==> src/rtl/npu_host_bridge.sv <==
`default_nettype none
// +--------------------------------------------------------------------------+
// | npu_host_bridge: loads matrices A/B into the NPU, issues descriptors and |
// | commits the NPU writeback stream to data memory.                         |
// | Optional: NPU_HOST_BRIDGE_TIMEOUT_EN adds o_err and a RUN-cycle watchdog. |
// | Revision: 1.0                                                            |
// +--------------------------------------------------------------------------+
module npu_host_bridge #(
  parameter int DATA_W = 32,
  parameter int MAT_N  = 9,
  parameter int B_SLOT = 9
`ifdef NPU_HOST_BRIDGE_TIMEOUT_EN
  ,
  parameter int TIMEOUT = 255
`endif
) (
  input  logic              clk,
  input  logic              rst,
  input  logic              i_start,
  input  logic [DATA_W-1:0] i_base_a,
  input  logic [DATA_W-1:0] i_base_b,
  input  logic [DATA_W-1:0] i_base_c,
  output logic              o_busy,
  output logic              o_done,
`ifdef NPU_HOST_BRIDGE_TIMEOUT_EN
  output logic              o_err,
`endif
  output logic [3:0]        o_wb_count,
  output logic              o_dmem_re,
  output logic [DATA_W-1:0] o_dmem_raddr,
  input  logic [DATA_W-1:0] i_dmem_rdata,
  output logic              o_dmem_we,
  output logic [DATA_W-1:0] o_dmem_waddr,
  output logic [DATA_W-1:0] o_dmem_wdata,
  output logic              o_npu_en,
  output logic              o_npu_get_wr,
  output logic [DATA_W-1:0] o_npu_get_data,
  output logic [DATA_W-1:0] o_npu_get_addr,
  output logic [DATA_W-1:0] o_npu_mem_addr,
  input  logic              i_npu_pass_we,
  input  logic [DATA_W-1:0] i_npu_modified_addr,
  input  logic [DATA_W-1:0] i_npu_modified_data,
  input  logic              i_npu_ack
);

  localparam int                IDX_W       = $clog2(2*MAT_N+1);
  localparam logic [IDX_W-1:0]  c_last      = IDX_W'(2*MAT_N);
  localparam logic [IDX_W-1:0]  c_mat_n     = IDX_W'(MAT_N);
  localparam logic [3:0]        c_wb_max    = 4'(MAT_N);
  localparam logic [DATA_W-1:0] c_word_mask = {{(DATA_W-2){1'b1}}, 2'b00};

  typedef enum logic [2:0] {
    S_IDLE = 3'd0,
    S_LOAD = 3'd1,
    S_DESC = 3'd2,
    S_RUN  = 3'd3,
    S_DONE = 3'd4
  } state_t;

  state_t            r_state;
  state_t            w_next;
  logic [IDX_W-1:0]  r_idx;
  logic [IDX_W-1:0]  w_slot;
  logic [DATA_W-1:0] r_base_a;
  logic [DATA_W-1:0] r_base_b;
  logic [DATA_W-1:0] r_base_c;
  logic              r_wb_we;
  logic [DATA_W-1:0] r_wb_addr;
  logic [DATA_W-1:0] r_wb_data;
  logic [3:0]        r_wb_count;
  logic              w_accept;
  logic              w_wb_take;
  logic              w_wb_done;
  logic              w_finish;

  assign w_accept  = (r_state == S_IDLE) && i_start;
  assign w_wb_take = i_npu_pass_we && ((r_state == S_DESC) || (r_state == S_RUN));
  // Completion counts samples, so a MAT_N-th write seen during DESC still ends RUN at once.
  assign w_wb_done = (r_wb_count >= c_wb_max) ||
                     (i_npu_pass_we && (r_wb_count == (c_wb_max - 4'd1)));
  assign w_finish  = w_wb_done || i_npu_ack;

`ifdef NPU_HOST_BRIDGE_TIMEOUT_EN
  localparam int               RUN_W      = $clog2(TIMEOUT+1);
  localparam logic [RUN_W-1:0] c_run_last = RUN_W'(TIMEOUT-1);

  logic [RUN_W-1:0] r_run_cnt;
  logic             r_err;
  logic             w_timeout;

  assign w_timeout = (r_state == S_RUN) && (r_run_cnt == c_run_last) && !w_finish;
  assign o_err     = r_err;

  always_ff @(posedge clk or posedge rst) begin
    if (rst) begin
      r_run_cnt <= '0;
      r_err     <= 1'b0;
    end else begin
      r_run_cnt <= (r_state == S_RUN) ? r_run_cnt + 1'b1 : '0;
      if (w_accept) begin
        r_err <= 1'b0;
      end else if (w_timeout) begin
        r_err <= 1'b1;
      end
    end
  end
`endif

  always_ff @(posedge clk or posedge rst) begin
    if (rst) begin
      r_state <= S_IDLE;
    end else begin
      r_state <= w_next;
    end
  end

  always_ff @(posedge clk or posedge rst) begin
    if (rst) begin
      r_idx      <= '0;
      r_base_a   <= '0;
      r_base_b   <= '0;
      r_base_c   <= '0;
      r_wb_we    <= 1'b0;
      r_wb_addr  <= '0;
      r_wb_data  <= '0;
      r_wb_count <= '0;
    end else begin
      if (r_state != w_next) begin
        r_idx <= '0;
      end else if ((r_state == S_LOAD) || (r_state == S_DESC)) begin
        r_idx <= r_idx + 1'b1;
      end
      if (w_accept) begin
        r_base_a   <= i_base_a & c_word_mask;
        r_base_b   <= i_base_b & c_word_mask;
        r_base_c   <= i_base_c & c_word_mask;
        r_wb_count <= '0;
      end
      r_wb_we <= w_wb_take;
      if (w_wb_take) begin
        r_wb_addr <= i_npu_modified_addr & c_word_mask;
        r_wb_data <= i_npu_modified_data;
        if (r_wb_count != c_wb_max) begin
          r_wb_count <= r_wb_count + 4'd1;
        end
      end
    end
  end

  always_comb begin
    w_next         = r_state;
    w_slot         = r_idx - 1'b1;
    o_busy         = (r_state != S_IDLE);
    o_done         = 1'b0;
    o_dmem_re      = 1'b0;
    o_dmem_raddr   = '0;
    o_npu_en       = 1'b0;
    o_npu_get_wr   = 1'b0;
    o_npu_get_data = '0;
    o_npu_get_addr = '0;
    o_npu_mem_addr = '0;
    case (r_state)
      S_IDLE: begin
        if (i_start) w_next = S_LOAD;
      end
      S_LOAD: begin
        // Read n is issued in cycle n; its data is pushed to slot n in cycle n+1.
        if (r_idx != c_last) begin
          o_dmem_re    = 1'b1;
          o_dmem_raddr = (r_idx < c_mat_n) ? r_base_a + (DATA_W'(r_idx) << 2)
                                           : r_base_b + (DATA_W'(r_idx - c_mat_n) << 2);
        end else begin
          w_next = S_DESC;
        end
        if (r_idx != '0) begin
          o_npu_get_wr   = 1'b1;
          o_npu_get_data = i_dmem_rdata;
          o_npu_mem_addr = DATA_W'(w_slot);
          o_npu_get_addr = DATA_W'(w_slot) << 2;
        end
      end
      S_DESC: begin
        o_npu_en = 1'b1;
        if (r_idx == IDX_W'(0)) begin
          o_npu_get_data = '0;
        end else if (r_idx == IDX_W'(1)) begin
          o_npu_get_data = DATA_W'(4*B_SLOT);
        end else begin
          o_npu_get_data = r_base_c;
          w_next         = S_RUN;
        end
      end
      S_RUN: begin
        o_npu_en = 1'b1;
        if (w_finish) w_next = S_DONE;
`ifdef NPU_HOST_BRIDGE_TIMEOUT_EN
        if (w_timeout) w_next = S_DONE;
`endif
      end
      S_DONE: begin
        o_done = 1'b1;
        w_next = S_IDLE;
      end
      default: begin
        w_next = S_IDLE;
      end
    endcase
  end

  assign o_dmem_we    = r_wb_we;
  assign o_dmem_waddr = r_wb_addr;
  assign o_dmem_wdata = r_wb_data;
  assign o_wb_count   = r_wb_count;

endmodule
`default_nettype wire

==> config.mk <==
export PLATFORM = ihp-sg13g2
export DESIGN_NAME = npu_host_bridge
export DESIGN_NICKNAME = d
export VERILOG_FILES = /design/src/rtl/npu_host_bridge.sv
export SDC_FILE = /design/constraint.sdc
export NUM_CORES = 1
export LEC_CHECK = 0
export BUFFER_PORTS_ARGS = -buffer_cell sg13g2_buf_1
export CAP_MARGIN = 20
export CORE_MARGIN = 24
export CORE_UTILIZATION = 51
export CTS_CLUSTER_DIAMETER = 80
export CTS_CLUSTER_SIZE = 4
export DETAILED_ROUTE_END_ITERATION = 8
export GPL_TIMING_DRIVEN = 0
export HOLD_SLACK_MARGIN = 0.05
export PLACE_DENSITY = 0.91
export SYNTH_ARGS = -nofsm -noshare
export SYNTH_HDL_FRONTEND = slang
export SYNTH_SLANG_ARGS = --single-unit
==> constraint.sdc <==
create_clock -name clk -period 3.85 [get_ports clk]
set_input_delay 0.5775 -clock clk [delete_from_list [all_inputs] [get_ports clk]]
set_output_delay 0.5775 -clock clk [all_outputs]
set_load 0.02 [all_outputs]
==> flow_summary.ini <==
[power]
total_power_uw = 8950
max-vdd-ir-drop_mv = 21.2
seq_power_share = 0.428
power_density_nw_per_um2 = 414
p_leak_uw = 0.822
p_clk_frac = 0.204
pwr-share-comb = 0.368
switching_share = 0.329
intPower_uw = 6010
netSwitchingPower_uw = 2940

[clock_network]
numCtsBuffers = 49
tritoncts = built
cts_max_path_buffers = 3
ctsResizeCount = 0
clk_pin_slew_ns = 0.03
root_buffer = buf_8
cts_setup_buffers = 0
clock-sinks = 165
htreeDepth = 5
cts_hold_buf = 0
clk-insertion-delay-late_ns = 0.37

[critical_path]
setup.worst_path.start = r_idx[0]
timing.rr.start = r_state[1]
crit_path_max_incr_delay_ns = 0.20
path_cells = buf_16, buf_1, o21ai_1, nand2_1, a221oi_1, buf_2, nor2_1, o21ai_1, buf_2, buf_1, or2_1, buf_8, buf_1, xnor2_1, a21oi_1, nor2_1, buf_1
arrival_ns = 2.78
reg2reg_slack_ns = 1.60
critPathLaunchType = flip-flop
path_class = flip-flop to primary output
endpoint_kind = primary output
cp_top_family = buffers and inverters
critPathSlowestCell = dfrbpq_1
crit_buf_inv = 8
critPathRequiredTime_ns = 3.27
cpMostUsedCell = buf_1
cp_max_fo = 8

[finish]
drive_gt1_frac = 0.0518
register_area_um2 = 8080
finalCoreUtilization = 0.673
fin_cells = 1468
area_delta_synth_final_pct = 29.3
multi_input_area_um2 = 7270
antenna_cells = 0
num-nets-final = 1662
final_cell_mix = buf_1 (531), dfrbpq_1 (165), mux2_1 (146)
final_common_cell = buf_1
fillers = 1444

[sta]
drv_fanout = 1
rsz0062_at_grt = false
worst_pin_slew_ns = 0.364
slew_headroom = 0.855
fin_crit_ns = 3.36
fin_setup_tns_ns = 0
hold_viol = 0
max_freq_mhz = 298
slew_viol_final = 0
period_share = 0.872
finClkSkew_ns = 0.0143
setup_viol = 0

[grt]
grt_start_max_net_pins = 17
grt_pass1_wl_mm = 71.6
antenna_found_initial = 0
grt_pass1_vias = 8977
globalRouteTotalUtil = 0.123
overflow = 0

[yosys]
syn_area_um2 = 16700
syn_avg_cell_area_um2 = 17.6
synth-seq-cells = 165
seq_area_frac_synth = 0.483
synth.distinct_cells = 36
yosys_warnings = 1
synthCells = 950

[die]
start_util = 0.521
ios = 399
fp.dieW_um = 229
core_um2 = 32100
die-area_um2 = 52500
die_h_um = 229
rows = 47
num_tap_cells = 0

[route]
wl_per_cell_um = 33.9
wl_metal3_mm = 22.5
firstDrtPassIters = 4
drt-total-wl_mm = 49.7
vias = 8903
drt_iter0_drc = 765
ant_nets = 0
dr_wl_metal4_mm = 2.80
vias_per_cell = 6.06
wl_metal2_mm = 24.4
drc = 0

[run]
max_cap_viol_count = 0

[placement]
place_inst = 1414
io_buffers = 332
gp_congestion = 0.631
hpwl_mm = 41.1

[outcome]
violations = fanout limit
outcome = complete, but fails checks

[hold_path]
worstHoldPathType = flip-flop to flip-flop
hp-start = r_state[2]
[synth_stat cells]
library cell	instances	area (um2)
and3_1	10	127
buf_2	7	63.5
nor2b_2	1	12.7
tielo	1	7.26
nand4_1	15	163
a21oi_1	48	435
buf_8	5	118
a21o_1	3	38.1
nor3_2	6	98.0
buf_16	1	45.4
nor4_1	16	174
a22oi_1	31	336
nand2b_1	5	45.4
a21oi_2	1	14.5
or2_1	8	72.6
nor4_2	3	65.3
nor3_1	27	245
nand2_1	52	377
and4_1	6	87.1
a221oi_1	3	43.5
o21ai_1	52	472
inv_4	1	10.9
or3_1	3	38.1
inv_1	46	250
nand3_1	30	272
or4_1	2	29.0
xnor2_1	43	624
mux2_1	146	2650
nand3b_1	6	76.2
and2_1	12	109
xor2_1	18	261
nor2_1	47	341
nor2_2	2	21.8
buf_1	124	900
nor2b_1	4	36.3
dfrbpq_1	165	8080
[worst paths after layout]
kind | to | cells after the start
worst min register to register | r_state[1] | 1
worst min-delay path | r_state[1] | 1
min in group asynchronous | r_base_c[6] | 4
max in group asynchronous | o_dmem_waddr[25] | 7
worst max-delay path | o_dmem_raddr[7] | 17
worst max register to register | r_base_b[14] | 10
[cell type report]
cell class	instances	share of cell area
sequential	165	0.373
multi-input combinational	600	0.336
timing repair buffer	407	0.136
clock buffer	49	0.0695
buffer	137	0.0521
tie	58	0.0194
inverter	47	0.0121
clock inverter	5	0.00126
[registers in the layout, indices dropped and copies added (netlist names)]
signal,cells
o_dmem_wdata,32
r_idx,5
o_dmem_we,1
r_base_a,30
r_base_b,30
r_base_c,30
r_state,3
o_dmem_waddr,30
o_wb_count,4
[metal layers]
metal	vias up	part of all wire	global-route usage
Metal1	4331	-	-
Metal2	4109	0.49	0.307
Metal3	455	0.45	0.194
Metal4	8	0.056	0.00386
Metal5	-	0.00076	0
[power by group through the flow]
stage | sequential [uW] | clock, uW | combinational [uW]
after floorplan | 3910 | 0 | 2010
after global placement | 3830 | 0 | 3060
after detailed placement | 3820 | 0 | 3260
after CTS | 3830 | 1820 | 3270
after global routing | 3890 | 1900 | 3540
final | 3830 | 1820 | 3290
[worst register-to-register path, stage delays in order, from the launching register on]
cell and delay [ns]:
dfrbpq_1 0.17, buf_1 0.07, buf_1 0.13, nor3_1 0.24, and2_1 0.14, buf_1 0.15, buf_1 0.20, buf_1 0.27
buf_1 0.24, buf_1 0.29, mux2_1 0.22
[kinds of logic (layout without fill, tap and decap cells)]
kind of cell,Yosys count,in the layout,share of synthesized area
DFF,165,165,0.483
AOI/OAI and AO/OA,138,138,0.0800
other,1,58,0.000433
and+or+nand+nor,255,255,0.143
buffers and inverters,184,645,0.0829
xor gates and xnor gates,61,61,0.0529
muxes,146,146,0.158
[through the flow]
stage,cell area (um2),worst slack (ns),hold WS (ns)
after CTS,21600,0.489,0.311
after detailed placement,20100,0.896,0.301
after global placement,19600,-0.707,0.293
final,21600,0.493,0.310
after floorplan,17200,0.258,0.276
after global routing,21600,0.258,0.322
No activity file was read; power rests on OpenSTA's default activity.
